[config.mk]
export PLATFORM = ihp-sg13g2
export DESIGN_NAME = serial_deshift_rx
export DESIGN_NICKNAME = d
export VERILOG_FILES = /design/src/rtl/serial_deshift_rx_pkg.sv /design/src/rtl/rx_hold_reg.sv /design/src/rtl/serial_deshift_rx.sv
export SDC_FILE = /design/constraint.sdc
export NUM_CORES = 1
export LEC_CHECK = 0
export BUFFER_PORTS_ARGS = -buffer_cell sg13g2_buf_2
export CORE_AREA = 18 18 81 84
export CTS_BUF_LIST = sg13g2_buf_4
export DETAILED_ROUTE_END_ITERATION = 7
export DIE_AREA = 0 0 99 102
export SLEW_MARGIN = 10
export SYNTH_ARGS = -nofsm -noshare
export SYNTH_HDL_FRONTEND = slang
export SYNTH_SLANG_ARGS = --single-unit
[constraint.sdc]
create_clock -name clk -period 0.83 [get_ports clk]
set_input_delay 0.166 -clock clk [delete_from_list [all_inputs] [get_ports clk]]
set_output_delay 0.166 -clock clk [all_outputs]
set_load 0.05 [all_outputs]
[src/rtl/serial_deshift_rx_pkg.sv]
// Shared definitions for the serial word link receiver: FSM state encoding and default word width.
package serial_deshift_rx_pkg;

    localparam int BITS_DEFAULT = 5;

    typedef enum logic [1:0] {
        ST_SYNC     = 2'd0,
        ST_DATA     = 2'd1,
        ST_WAIT_EOS = 2'd2
    } rx_state_e;

endpackage

[src/rtl/rx_hold_reg.sv]
// One-word valid/ready holding register for received words. A word offered while the
// register is full and not being drained is dropped and reported with a one-cycle overrun pulse.
module rx_hold_reg
    import serial_deshift_rx_pkg::*;
#(
    parameter int W = BITS_DEFAULT
) (
    input  logic         clk,
    input  logic         rst,
    input  logic         load,
    input  logic [W-1:0] load_data,
    output logic [W-1:0] out_data,
    output logic         out_valid,
    input  logic         out_ready,
    output logic         overrun
);

    logic [W-1:0] data_q,    data_d;
    logic         valid_q,   valid_d;
    logic         overrun_q, overrun_d;

    // NOTE: every signal assigned in this block gets a default first, so no path leaves it unassigned and no latch is inferred.
    always_comb begin
        data_d    = data_q;
        valid_d   = valid_q;
        overrun_d = 1'b0;
        if (load) begin
            // A handshake in the same cycle frees the slot, so the new word replaces the old one.
            if (!valid_q || out_ready) begin
                data_d  = load_data;
                valid_d = 1'b1;
            end else begin
                overrun_d = 1'b1;
            end
        end else if (valid_q && out_ready) begin
            valid_d = 1'b0;
        end
    end

    always_ff @(posedge clk) begin
        if (rst) begin
            data_q    <= '0;
            valid_q   <= 1'b0;
            overrun_q <= 1'b0;
        end else begin
            data_q    <= data_d;
            valid_q   <= valid_d;
            overrun_q <= overrun_d;
        end
    end

    assign out_data  = data_q;
    assign out_valid = valid_q;
    assign overrun   = overrun_q;

endmodule

[src/rtl/serial_deshift_rx.sv]
// Receive end of the single-wire serial word link: deserialises the LSB-first stream framed by
// eos_in, validates frame length and stop bit, and hands good words to a valid/ready holding register.
module serial_deshift_rx
    import serial_deshift_rx_pkg::*;
#(
    parameter int BITS          = BITS_DEFAULT,
    parameter bit SYNC_ON_RESET = 1'b1
) (
    input  logic            clk,
    input  logic            rst,
    input  logic            sdi,
    input  logic            eos_in,
    output logic [BITS-1:0] dout,
    output logic            dout_valid,
    input  logic            dout_ready,
    output logic            frame_err,
    output logic            overrun,
    output logic            synced
);

    localparam int              CNT_W       = $clog2(BITS);
    localparam logic [CNT_W-1:0] LAST_BIT   = CNT_W'(BITS - 1);
    localparam rx_state_e       RESET_STATE = SYNC_ON_RESET ? ST_DATA : ST_SYNC;

    rx_state_e       state_q,     state_d;
    logic [BITS-1:0] shreg_q,     shreg_d;
    logic [CNT_W-1:0] bit_cnt_q,  bit_cnt_d;
    logic            frame_err_q, frame_err_d;
    logic            deliver;

    always_comb begin
        state_d     = state_q;
        shreg_d     = shreg_q;
        bit_cnt_d   = bit_cnt_q;
        frame_err_d = 1'b0;
        deliver     = 1'b0;

        case (state_q)
            ST_SYNC: begin
                if (eos_in) begin
                    state_d   = ST_DATA;
                    bit_cnt_d = '0;
                end
            end

            ST_DATA: begin
                if (eos_in) begin
                    // Stop strobe before the word is complete: short frame.
                    frame_err_d = 1'b1;
                    bit_cnt_d   = '0;
                end else begin
                    shreg_d[bit_cnt_q] = sdi;
                    if (bit_cnt_q == LAST_BIT) begin
                        state_d = ST_WAIT_EOS;
                    end else begin
                        bit_cnt_d = bit_cnt_q + CNT_W'(1);
                    end
                end
            end

            ST_WAIT_EOS: begin
                bit_cnt_d = '0;
                if (eos_in) begin
                    state_d = ST_DATA;
                    if (sdi == shreg_q[BITS-1]) begin
                        deliver = 1'b1;
                    end else begin
                        frame_err_d = 1'b1;
                    end
                end else begin
                    // No stop strobe where one was due: framing is lost until the next eos.
                    frame_err_d = 1'b1;
                    state_d     = ST_SYNC;
                end
            end

            default: begin
                state_d   = ST_SYNC;
                bit_cnt_d = '0;
            end
        endcase
    end

    // NOTE: sequential state uses non-blocking assignments so every flop samples pre-edge values regardless of statement order.
    always_ff @(posedge clk) begin
        if (rst) begin
            state_q     <= RESET_STATE;
            // NOTE: the shift register is reset like any other flop; its contents reach dout, so it must come up known.
            shreg_q     <= '0;
            bit_cnt_q   <= '0;
            frame_err_q <= 1'b0;
        end else begin
            state_q     <= state_d;
            shreg_q     <= shreg_d;
            bit_cnt_q   <= bit_cnt_d;
            frame_err_q <= frame_err_d;
        end
    end

    rx_hold_reg #(
        .W (BITS)
    ) u_hold (
        .clk       (clk),
        .rst       (rst),
        .load      (deliver),
        .load_data (shreg_q),
        .out_data  (dout),
        .out_valid (dout_valid),
        .out_ready (dout_ready),
        .overrun   (overrun)
    );

    assign frame_err = frame_err_q;
    assign synced    = (state_q != ST_SYNC);

endmodule

**Word level (Yosys, flattened, before mapping)**

Index checks and enable logic that the tools add are counted.
W data, S select, Z words.

- Flip-flop bits (word level): 18
- Bits in latches: 0
- Input bits: 5
- Output and inout bits: 9
- Word-level logic and storage cells: 57
- Bits in writable memories: 0
- Memories kept: 0
- Bits in read-only memories: 0

- Order comparisons: 2
- Eq/ne operators: 9
- Mux-type cells: 23
- Divide/modulo/power cells: 0
- $add $sub $neg: 1
- Shift operators: 0
- Multipliers: 0
- Reductions and logical operators: 13
- Bitwise logic cells: 2

Operators by type and width:

| kind | count |
|---|---|
| $mux W1 | 12 |
| $mux W3 | 3 |
| $reduce_and A2 Y1 | 4 |
| $mux W2 | 3 |
| $ne A2 B2 Y1 const B | 3 |
| $pmux W2 S3 | 1 |
| $pmux W3 S2 | 1 |
| $bwmux W5 | 1 |
| $lt A3 B4 Y1 const B | 1 |
| $reduce_bool A2 Y1 | 2 |
| $add A3 B1 Y3 const B | 1 |
| $demux W1 S3 | 1 |
| $eq A3 B3 Y1 const B | 1 |
| $ge A3 B1 Y1 const B | 1 |
| $ne A3 B3 Y1 const B | 1 |
| $reduce_and A3 Y1 | 1 |
| $eq A2 B1 Y1 const B | 1 |
| $eq A2 B2 Y1 const B | 1 |
| $logic_and A1 B1 Y1 | 2 |
| $logic_not A2 Y1 | 1 |
| $ne A2 B1 Y1 const B | 1 |
| $not A1 Y1 | 2 |
| $pmux W1 S2 | 1 |
| $reduce_or A2 Y1 | 1 |
| other kinds (3) | 3 |

**Logic depth before layout (Yosys ltp)**

Gate-level depths: netlist (run 1).

- Depth in word-level cells: 6
- Depth in mapped cells: 6
- Gate-level depth less buffers: 4

**Hierarchy**

Synthesis (run 1) repeated with hierarchy kept, for this count alone.

- Cell total of the unflattened synthesis: 88
- Area, all modules: 1622.1 um^2

By module, submodules not included:

| module | cells each | times used | sequential area each (um^2) | area each (um^2) |
|---|---|---|---|---|
| serial_deshift_rx | 58 | 1 | 538.9 | 1021.5 |
| rx_hold_reg | 30 | 1 | 342.9 | 600.6 |

**Worst setup path before layout (run 1)**

Ideal clock, no wire load.

- Path type: register to register
- Start: register state_q[1]
- End: register shreg_q[4]
- Arrival time: 779 ps
- Path buffers: 1
- Stages on the path, launching flop included: 6
- Required time: 705 ps
- Path slack: -73 ps
- Clock period less this slack: 903 ps
- Setup time: 125 ps
- Cells stage by stage: dfrbpq_1 or2_1 buf_4 or4_1 mux2_1 nor2b_1

- Longest elaborated chain between the ends: 2

Ends and longest elaborated chain:

| what | RTL line | text |
|---|---|---|
| from (decl) | serial_deshift_rx.sv:25 | `rx_state_e state_q, state_d;` |
| from (signal assigned) | serial_deshift_rx.sv:93 | `state_q <= state_d;` |
| $eq A2 B1 Y1 | serial_deshift_rx.sv:38 | `case (state_q)` |
| $reduce_and A2 Y1 (no source line) | -- |  |
| to (signal assigned) | serial_deshift_rx.sv:94 | `shreg_q <= shreg_d;` |
| to (decl) | serial_deshift_rx.sv:26 | `logic [BITS-1:0] shreg_q, shreg_d;` |

No other way between the ends.
A chain may end at the register's enable or synchronous reset.

**Worst setup path in the final report (run 1)**

- Start: register state_q[1]
- End: register u_hold.data_q[2], in the netlist u_hold.out_data[2]

- Longest elaborated chain between the ends: 3

Ends and longest elaborated chain:

| what | RTL line | text |
|---|---|---|
| $eq A2 B2 Y1 | serial_deshift_rx.sv:38 |  |
| $mux W1 | serial_deshift_rx.sv:38 |  |
| $reduce_and A2 Y1 (no source line) | -- |  |
| to (signal assigned) | rx_hold_reg.sv:46 | `data_q <= data_d;` |
| to (decl) | rx_hold_reg.sv:18 | `logic [W-1:0] data_q, data_d;` |

No other way between the ends.

==> results of run 1 <==
==> synth_stat cells (2+ instances only) <==
| library cell | count |
|---|---|
| a21oi_1 | 7 |
| a22oi_1 | 2 |
| buf_1 | 2 |
| buf_4 | 2 |
| dfrbpq_1 | 18 |
| inv_1 | 2 |
| mux2_1 | 5 |
| nand2_1 | 8 |
| nand2b_1 | 7 |
| nand3_1 | 4 |
| nor2_1 | 5 |
| nor2b_1 | 8 |
| nor3_1 | 4 |
| or2_1 | 2 |
| xor2_1 | 2 |
==> logic make-up after synthesis <==
kind of cell              after synthesis  share of synthesized area (%)
AOI/OAI and AO/OA                      10                          5.952
xor gates and xnor gates                3                          2.749
buffers and inverters                   7                          4.926
DFF                                    18                          55.67
muxes                                   5                          5.728
other                                   1                         0.4582
and+or+nand+nor                        43                          24.51
==> final cells by class <==
| type | count | area [µm²] | area share [%] |
|---|---|---|---|
| clock buffers | 5 | 72.58 | 3.384 |
| inverters | 2 | 10.89 | 0.5076 |
| multi-input cells | 61 | 680.4 | 31.73 |
| repair buffers | 37 | 346.6 | 16.16 |
| clock inverters | 3 | 16.33 | 0.7614 |
| tie cells | 18 | 130.6 | 6.091 |
| flip-flops and latches | 18 | 887.2 | 41.37 |
==> power by group through the flow <==
stage / Combinational, µW / Sequential (µW) / Clock [µW]
floorplan: 47.4 / 1200 / 0
global placement: 77.3 / 1200 / 0
detailed placement: 78.6 / 1200 / 0
CTS: 81.8 / 1180 / 449
global route: 97.4 / 1180 / 493
finish: 85.7 / 1180 / 433
==> worst max-delay path by stage <==
stage	from	end	slack, ps
after floorplan	state_q[1]$_SDFFE_PP0P_	shreg_q[4]$_SDFFE_PP0P_	-40
after CTS	shreg_q[4]$_SDFFE_PP0P_	u_hold.out_data[2]$_SDFFE_PP0P_	-30
final	state_q[1]$_SDFFE_PP0P_	u_hold.out_data[2]$_SDFFE_PP0P_	-70
after global placement	sdi	u_hold.out_data[2]$_SDFFE_PP0P_	-50
after global routing	state_q[1]$_SDFFE_PP0P_	u_hold.out_data[2]$_SDFFE_PP0P_	-110
after detailed placement	sdi	u_hold.out_data[2]$_SDFFE_PP0P_	-80
==> per-stage QoR <==
| stage | power (µW) | setup WS (ps) | area, µm² | hold WS (ps) | utilization [%] |
|---|---|---|---|---|---|
| 3_3_place_gp | 1274 | -54.48 | 1912 | 278.3 | 47.69 |
| 6_report | 1704 | -66.38 | 2145 | 143.7 | 53.48 |
| 4_1_cts | 1715 | -31.26 | 2061 | 134.0 | 51.40 |
| 3_5_place_dp | 1276 | -83.18 | 1912 | 281.2 | 47.69 |
| 2_1_floorplan | 1250 | -41.94 | 1711 | 266.6 | - |
| 5_1_grt | 1774 | -106.6 | 2145 | 144.2 | 53.48 |
==> timing repair <==
action                     4_1_cts  5_1_grt
setup endpoints to repair       11       14
resized for setup                8       14
setup buffers                    4        1
pin swaps                        6        6
==> critical path, cell delays in order (launching register included) <==
cell and delay [ps]:
dfrbpq_2 200, nor2b_2 120, and4_2 220, buf_8 90, nand2b_1 80, a21oi_2 60
==> state kept, by name (all words and copies together) (netlist names) <==
| register | cells |
|---|---|
| u_hold.out_valid | 1 |
| bit_cnt_q | 3 |
| shreg_q | 5 |
| frame_err | 1 |
| u_hold.overrun | 1 |
| state_q | 2 |
| u_hold.out_data | 5 |
==> routing by layer <==
layer | part of all wire (%) | track usage, % | up-vias
Metal2 | 57 | 10.01 | 265
Metal5 | 0 | 0 | -
Metal3 | 39 | 5.203 | 11
Metal1 | - | - | 401
Metal4 | 4.3 | 0 | 0
==> results by group, run 1 <==
Outcome
  • Status: finished, violations left
  • Failing checks: negative setup slack

CTS
  • CTS clock-pin slew for the worst setup and hold paths: approximately 40 ps
  • Cts hold-fix bufs: 0
  • CTS root buffer: buf_4
  • H-tree Lvls: 2
  • CTS tree: done
  • Clock latency on the worst-skew pair: 190 ps
  • CTS sink count: 18
  • Clock Path Buffers: 2
  • TritonCTS buffer count: 5

Setup path
  • WP data arrival: 960 ps
  • Setup CP Type: register to register
  • Critical path startpoint category: register
  • Critical Path RT: roughly 900 ps
  • Reg2reg setup slack: -70 ps
  • Cells on worst reg2reg path: 5
  • Worst-path fanout max: 5
  • Worst R2R End: u_hold.out_data[2]$_SDFFE_PP0P_
  • Reg2reg start: state_q[1]$_SDFFE_PP0P_
  • CP endpoint kind: register

STA
  • Clk_skew: between 6 and 7 ps
  • Worst Max-Slew Pin Slew: 142.3 ps
  • Final Cycle Share: 108.0%
  • Slew margin rel.: 94.33%
  • Highest Clock Rate: approximately 1100 MHz
  • Final TNS setup: -358.9 ps
  • Slew Viols, Final: 0
  • Finish-stage setup viols: 11
  • Final Worst Setup Slack: -66.38 ps
  • Number of max-fanout violations in the final report: 0
  • Min Tclk post-route: about 900 ps
  • RSZ-0062 raised after global routing: yes
  • Final hold viol count: 0

Route
  • Pre-Repair DR Iteration Count: 4
  • Metal3 wire len: 910 µm
  • DRT iter0 DRCs: 54
  • Routed Antenna Nets: 0
  • WL Metal4: 99 µm
  • Via density: 4.701
  • Routed len/inst: 16.14 µm
  • # DRC: 0
  • Metal2 WL: 1314 µm
  • Via count: 677
  • Final WL: 2324 µm

Finish
  • Fill count: ~230
  • Fraction of layout cells with a size suffix above 1: 29.86%
  • Most frequent cells in the layout: tiehi, buf_1, buf_2
  • Antenna diode count: 0
  • Area Growth Syn to Fin: 35.40%
  • Non-Filler Instances: about 140
  • Nets: 148

Place
  • HPWL Detailed: about 1700 µm
  • Port Buf Inserts: 13
  • Cell count after placement: 132
  • Gp weighted congestion: 0.4509

Floorplan
  • # rows: 17
  • Initial Util: about two fifths
  • Die X: approximately 99 µm
  • CORE AREA: roughly 4000 µm²
  • Die height: 102 µm
  • Tap cells: 0
  • Boundary pin count: 14
  • Die area: slightly above 10000 µm²

Hold path
  • Hold depth: 2
  • Hold Crit Class: input pin to register
  • Endpoint, Worst Hold: frame_err$_SDFF_PP0_
  • Hold Startpoint: rst

Yosys
  • Yosys cell types: 24
  • Syn. warnings: 1
  • Synth top area cells: dfrbpq_1, mux2_1, nor2b_1
  • Sequential cell area fraction in the yosys report: 55.67%
  • Avg Cell Area, Syn: between 15 and 20 µm²
  • Synthesized cell area: about 1600 µm²
  • Synth top area share: around 56%
  • Synth area leader: dfrbpq_1
  • Synth Register Bits: 18
  • Mapped Cells: 87
  • Primary FF master, synth: dfrbpq_1

Run
  • Max Cap Viol: 0

Pwr
  • Clk network pwr share: between 20% and 30%
  • Sequential share of power: between 60% and 70%
  • Switching power total: 255.1 µW
  • Leakage: 0.1269 µW
  • Power Internal: 1449 µW
  • Comb power frac: ~5.0%
  • Net Sw Frac: 14.97%
  • Pwr per Cell Area: a little under 800 nW/µm²
  • Worst vdd rail ir drop: around 0.0038 V

Global route
  • Number of global-route vias before repair: between 700 and 800
  • Largest net degree at the start of global routing: 8
  • Global-route wire length before repair: approximately 3900 µm
  • Grt total ovfl: 0
  • All-layer global routing usage: ~3.7%
  • Initial antenna violation count: 0
Note: power is estimated with default switching activity, not from simulation.
==> inputs of run 2 (changes only) <==
GPL_TIMING_DRIVEN = 0   (was unset)
==> results by group, run 2 (synthesis gave the netlist of run 1 again) <==
Pwr
  • Net Sw Frac: 15.06% (was 14.97%)
  • Power Internal: 1446 µW (was 1449 µW)
  • Sequential share of power: 69.8% (was 69.5%)
  • Clk network pwr share: 25.4% (about the same)
  • Pwr per Cell Area: 797.2 nW/µm² (was 794.4 nW/µm²)
  • Worst vdd rail ir drop: 0.003472 V (was 0.003832 V)
  • Switching power total: 256.3 µW (was 255.1 µW)
  • Final Total Pwr: 1702 µW (was 1704 µW)
  • Comb power frac: 4.9% (was 5.0%)
  • Leakage: 0.1293 µW (was 0.1269 µW)

Finish
  • Most frequent cells in the layout: tiehi, buf_2, buf_1 (was tiehi, buf_1, buf_2)
  • Fraction of layout cells with a size suffix above 1: 30.71% (was 29.86%)
  • Most common cell after layout, fill and taps aside: tiehi
  • Non-Filler Instances: 140 (was 144)
  • FF+latch area: 890.9 µm² (was 887.2 µm²)
  • Fill count: 232 (was 231)
  • Multi-input gate area: 662.3 µm² (was 680.4 µm²)
  • Area Growth Syn to Fin: 34.82% (was 35.40%)
  • Antenna diode count: 0 (unchanged)
  • Nets: 145 (was 148)
  • Utilization after layout: 53.26% (was 53.48%)

Floorplan
  • # rows: 17 (unchanged)
  • Initial Util: 39.50% (unchanged)
  • Tap cells: 0 (unchanged)
  • Boundary pin count: 14 (unchanged)
  • Die X: 99 µm (unchanged)
  • CORE AREA: 4010 µm² (unchanged)
  • Die area: 10100 µm² (unchanged)
  • Die height: 102 µm (unchanged)

CTS
  • CTS sink count: 18 (unchanged)
  • CTS clock-pin slew for the worst setup and hold paths: 40 ps (about the same)
  • CTS root buffer: buf_4 (unchanged)
  • TritonCTS buffer count: 5 (unchanged)
  • CTS tree: done (unchanged)
  • Cts hold-fix bufs: 0 (unchanged)
  • Clock latency on the worst-skew pair: 190 ps (about the same)
  • H-tree Lvls: 2 (unchanged)
  • Clock Path Buffers: 2 (unchanged)

Route
  • DRT iter0 DRCs: 38 (was 54)
  • # DRC: 0 (unchanged)
  • Routed Antenna Nets: 0 (unchanged)
  • Via density: 5.036 (was 4.701)
  • Pre-Repair DR Iteration Count: 4 (unchanged)
  • Via count: 705 (was 677)
  • Final WL: 2465 µm (was 2324 µm)
  • Routed len/inst: 17.61 µm (was 16.14 µm)

Global route
  • Grt total ovfl: 0 (unchanged)
  • Number of global-route vias before repair: 727 (was 728)
  • Initial antenna violation count: 0 (unchanged)
  • Largest net degree at the start of global routing: 9 (was 8)
  • All-layer global routing usage: 3.901% (was 3.682%)
  • Global-route wire length before repair: 4276 µm (was 3945 µm)

Setup path
  • Worst-path fanout max: 2 (was 5)
  • Critical Path RT: 660 ps (was 900 ps)
  • Critical path startpoint category: register (unchanged)
  • Reg2reg setup slack: -70 ps (about the same)
  • Setup CP Type: register to output port (was register to register)
  • WP data arrival: 760 ps (was 960 ps)
  • CP endpoint kind: output port (was register)

STA
  • Number of max-fanout violations in the final report: 0 (unchanged)
  • Final TNS setup: -604.7 ps (was -358.9 ps)
  • Min Tclk post-route: 921.4 ps (was 896.4 ps)
  • Slew Viols, Final: 0 (unchanged)
  • Final Worst Setup Slack: -91.38 ps (was -66.38 ps)
  • RSZ-0062 raised after global routing: yes (unchanged)
  • Highest Clock Rate: 1085 MHz (was 1116 MHz)
  • Finish-stage setup viols: 13 (was 11)
  • Clk_skew: 7.281 ps (was 6.356 ps)
  • Worst Max-Slew Pin Slew: 167.1 ps (was 142.3 ps)
  • Final Cycle Share: 111.0% (was 108.0%)
  • Slew margin rel.: 93.34% (was 94.33%)
  • Final hold viol count: 0 (unchanged)

Place
  • HPWL Detailed: 1667 µm (was 1750 µm)
  • Port Buf Inserts: 12 (was 13)
  • Gp weighted congestion: 0.4509 (unchanged)
  • Cell count after placement: 120 (was 132)

Hold path
  • Hold Crit Class: input pin to register (unchanged)

Outcome
  • Status: finished, violations left (unchanged)
  • Failing checks: negative setup slack (unchanged)

Run
  • Max Cap Viol: 0 (unchanged)
## run 2: cell count changes in the layout (fill, tap and decap cells not counted), sizes merged
cell / before / now
buf: 42 / 39
inv: 5 / 4
## run 2: final timing paths
check | from | end | cells after the start
worst max-delay path | state_q[1]$_SDFFE_PP0P_ | synced | 4
worst min-delay path | dout_ready | u_hold.overrun$_SDFF_PP0_ | 3
worst max register to register | state_q[1]$_SDFFE_PP0P_ | u_hold.out_data[2]$_SDFFE_PP0P_ | 6
worst min register to register | shreg_q[2]$_SDFFE_PP0P_ | u_hold.out_data[2]$_SDFFE_PP0P_ | 2
## run 2: final cells by class
type / instances / share of cell area (%)
clock inverters: 2 / 0.5098
tie cells: 18 / 6.117
plain buffers: 2 / 0.6797
clock buffers: 5 / 3.398
multi-input cells: 61 / 31.01
inverters: 2 / 0.5947
flip-flops and latches: 18 / 41.72
repair buffers: 32 / 15.97
## run 2: worst max-delay path, cell delays in order (launching register included)
cell      delay, ps
dfrbpq_2        190
buf_8            70
buf_2            70
or2_2           140
buf_8            90
## run 2: timing repair
action / CTS / global route
resized for setup: 14 / 16
pin swaps: 5 / 7
setup buffers: 8 / 10
setup endpoints to repair: 16 / 17
## run 2: per-layer routing
layer | wire (µm) | part of all wire, % | vias to the layer above | global-route usage (%)
Metal4 | 33 | 1.3 | 0 | 0
Metal3 | 1001 | 41 | 8 | 6.317
Metal1 | - | - | 392 | -
Metal2 | 1430 | 58 | 305 | 9.591
Metal5 | 0 | 0 | - | 0
## run 2: per-stage QoR
stage	cell area (µm²)	hold WS, ps	setup slack, ps
floorplan	1711	266.6	-41.94
global placement	1820	282.5	-152.9
detailed placement	1849	283.8	-380.5
CTS	2030	186.1	-112.5
global route	2136	195.2	-133.9
finish	2136	193.2	-91.38
## run 2: power groups by stage
stage | clock [µW] | combinational [µW] | sequential (µW)
3_5_place_dp | 0 | 70.1 | 1200
6_report | 432 | 82.8 | 1190
4_1_cts | 446 | 77.6 | 1190
3_3_place_gp | 0 | 67.0 | 1200
2_1_floorplan | 0 | 47.4 | 1200
5_1_grt | 490 | 93.4 | 1190
==> inputs of run 3 (changes only) <==
MAX_ROUTING_LAYER = Metal4   (was unset)
SLEW_MARGIN = 5   (was 10)
==> results by group, run 3 (synthesis gave the netlist of run 1 again) <==
STA
  • Final hold viol count: 0 (unchanged)
  • Number of max-fanout violations in the final report: 0 (unchanged)
  • Min Tclk post-route: 923.2 ps (was 921.4 ps)
  • RSZ-0062 raised after global routing: yes (unchanged)
  • Final Cycle Share: 111.2% (was 111.0%)
  • Clk_skew: 7.014 ps (was 7.281 ps)
  • Finish-stage setup viols: 12 (was 13)
  • Slew Viols, Final: 0 (unchanged)
  • Slew margin rel.: 93.39% (was 93.34%)
  • Highest Clock Rate: 1083 MHz (was 1085 MHz)
  • Final Worst Setup Slack: -93.22 ps (was -91.38 ps)
  • Worst Max-Slew Pin Slew: 165.8 ps (was 167.1 ps)

Setup path
  • Worst-path fanout max: 2 (unchanged)
  • Worst Path Buf+Inv: 3 (unchanged)
  • Critical Path RT: 660 ps (about the same)
  • Setup CP Type: register to output port (unchanged)
  • Critical-path top delay cell: dfrbpq_2 (unchanged)
  • WP data arrival: 760 ps (about the same)
  • CP endpoint kind: output port (unchanged)
  • CP cell instances: buf_8 -> buf_2 -> or2_2 -> buf_8 (unchanged)
  • Stages on worst setup path: 4 (unchanged)
  • Cells on worst reg2reg path: 6 (unchanged)
  • Largest stage delay on the critical path: 190 ps (about the same)
  • CP most frequent cell: buf_8 (unchanged)
  • Critical path startpoint category: register (unchanged)
  • CP top delay family: buffers and inverters (unchanged)

CTS
  • Clock latency on the worst-skew pair: 190 ps (about the same)
  • Cts hold-fix bufs: 0 (unchanged)
  • H-tree Lvls: 2 (unchanged)
  • TritonCTS buffer count: 5 (unchanged)
  • CTS sink count: 18 (unchanged)
  • Clock Path Buffers: 2 (unchanged)
  • CTS clock-pin slew for the worst setup and hold paths: 40 ps (about the same)
  • CTS root buffer: buf_4 (unchanged)
  • CTS tree: done (unchanged)

Pwr
  • Pwr per Cell Area: 796.7 nW/µm² (was 797.2 nW/µm²)
  • Final Total Pwr: 1701 µW (was 1702 µW)
  • Worst vdd rail ir drop: 0.003470 V (was 0.003472 V)
  • Leakage: 0.1293 µW (unchanged)

Floorplan
  • CORE AREA: 4010 µm² (unchanged)
  • Initial Util: 39.50% (unchanged)
  • Die X: 99 µm (unchanged)
  • # rows: 17 (unchanged)
  • Tap cells: 0 (unchanged)
  • Die area: 10100 µm² (unchanged)
  • Die height: 102 µm (unchanged)
  • Boundary pin count: 14 (unchanged)

Finish
  • Multi-input gate area: 662.3 µm² (unchanged)
  • Nets: 145 (unchanged)
  • Non-Filler Instances: 140 (unchanged)
  • Most common cell after layout, fill and taps aside: tiehi (unchanged)
  • Design Area, Final: 2136 µm² (unchanged)
  • Most frequent cells in the layout: tiehi, buf_2, buf_1 (unchanged)
  • Antenna diode count: 0 (unchanged)
  • Area Growth Syn to Fin: 34.82% (unchanged)
  • Fraction of layout cells with a size suffix above 1: 30.71% (unchanged)
  • Fill count: 232 (unchanged)
  • FF+latch area: 890.9 µm² (unchanged)

Outcome
  • Failing checks: negative setup slack (unchanged)
  • Status: finished, violations left (unchanged)

Route
  • Routed len/inst: 17.54 µm (was 17.61 µm)
  • DRT iter0 DRCs: 29 (was 38)
  • Metal2 WL: 1424 µm (was 1430 µm)
  • WL Metal4: 33 µm (unchanged)
  • # DRC: 0 (unchanged)
  • Via density: 4.943 (was 5.036)
  • Routed Antenna Nets: 0 (unchanged)
  • Final WL: 2456 µm (was 2465 µm)
  • Metal3 wire len: 998 µm (was 1001 µm)
  • Pre-Repair DR Iteration Count: 4 (unchanged)
  • Via count: 692 (was 705)

Global route
  • Largest net degree at the start of global routing: 9 (unchanged)
  • Number of global-route vias before repair: 739 (was 727)
  • All-layer global routing usage: 5.385% (was 3.901%)
  • Grt total ovfl: 0 (unchanged)
  • Global-route wire length before repair: 4276 µm (unchanged)
  • Initial antenna violation count: 0 (unchanged)

Hold path
  • Hold Crit Class: input pin to register (unchanged)
  • Hold depth: 3 (unchanged)

Place
  • Pre-CTS setup slack: -380.5 ps (unchanged)
  • Area after DPL: 1849 µm² (unchanged)
  • Port Buf Inserts: 12 (unchanged)
  • Cell count after placement: 120 (unchanged)
  • Gp weighted congestion: 0.5531 (was 0.4509)
  • HPWL Detailed: 1667 µm (unchanged)

Run
  • Max Cap Viol: 0 (unchanged)
-- run 3: cell counts in the layout (fill, tap and decap cells not counted) --
No cell type changed its count.
-- run 3: routing by layer --
layer	part of all wire [%]	vias up	track usage [%]
Metal5	0	-	-
Metal4	1.3	0	0
Metal3	41	8	6.317
Metal2	58	292	9.591
Metal1	-	392	-
-- run 3: worst min-delay path, delay by kind of cell --
kind                   cells  cell delay (ps)
AND/OR/NAND/NOR            2              130
buffers and inverters      1               50
-- run 3: final timing paths --
| kind | start | slack (ps) | to |
|---|---|---|---|
| min reg2reg | shreg_q[2]$_SDFFE_PP0P_ | 300 | u_hold.out_data[2]$_SDFFE_PP0P_ |
| min | dout_ready | 190 | u_hold.overrun$_SDFF_PP0_ |
| max | state_q[1]$_SDFFE_PP0P_ | -90 | synced |
| max reg2reg | state_q[1]$_SDFFE_PP0P_ | -70 | u_hold.out_data[2]$_SDFFE_PP0P_ |
-- run 3: repair_timing --
| action | in CTS | in global routing |
|---|---|---|
| cloned | 0 | 0 |
| setup buffers | 8 | 10 |
| gates resized for setup | 14 | 16 |
| pin swaps | 5 | 7 |
| hold endpoints to repair | 0 | 0 |
| endpoints found under the setup margin | 16 | 17 |
-- run 3: power breakdown --
| group | switching [µW] | internal, µW |
|---|---|---|
| combinational | 46.1 | 36.4 |
| sequential | 6.84 | 1180 |
| clock | 202 | 228 |
| total | 255 | 1450 |
-- run 3: final cells by class --
class | count | area share, %
plain buffers | 2 | 0.6797
clock buffers | 5 | 3.398
clock inverters | 2 | 0.5098
inverters | 2 | 0.5947
multi-input cells | 61 | 31.01
flip-flops and latches | 18 | 41.72
tie cells | 18 | 6.117
repair buffers | 32 | 15.97
-- run 3: per-stage QoR --
stage	hold WS, ps	TNS [ps]	util, %
4_1_cts	186.1	-834.6	50.63
3_5_place_dp	283.8	-3077	46.11
6_report	192.5	-590.6	53.26
3_3_place_gp	282.5	-822.3	45.38
2_1_floorplan	266.6	-216.9	-
5_1_grt	195.2	-1482	53.26
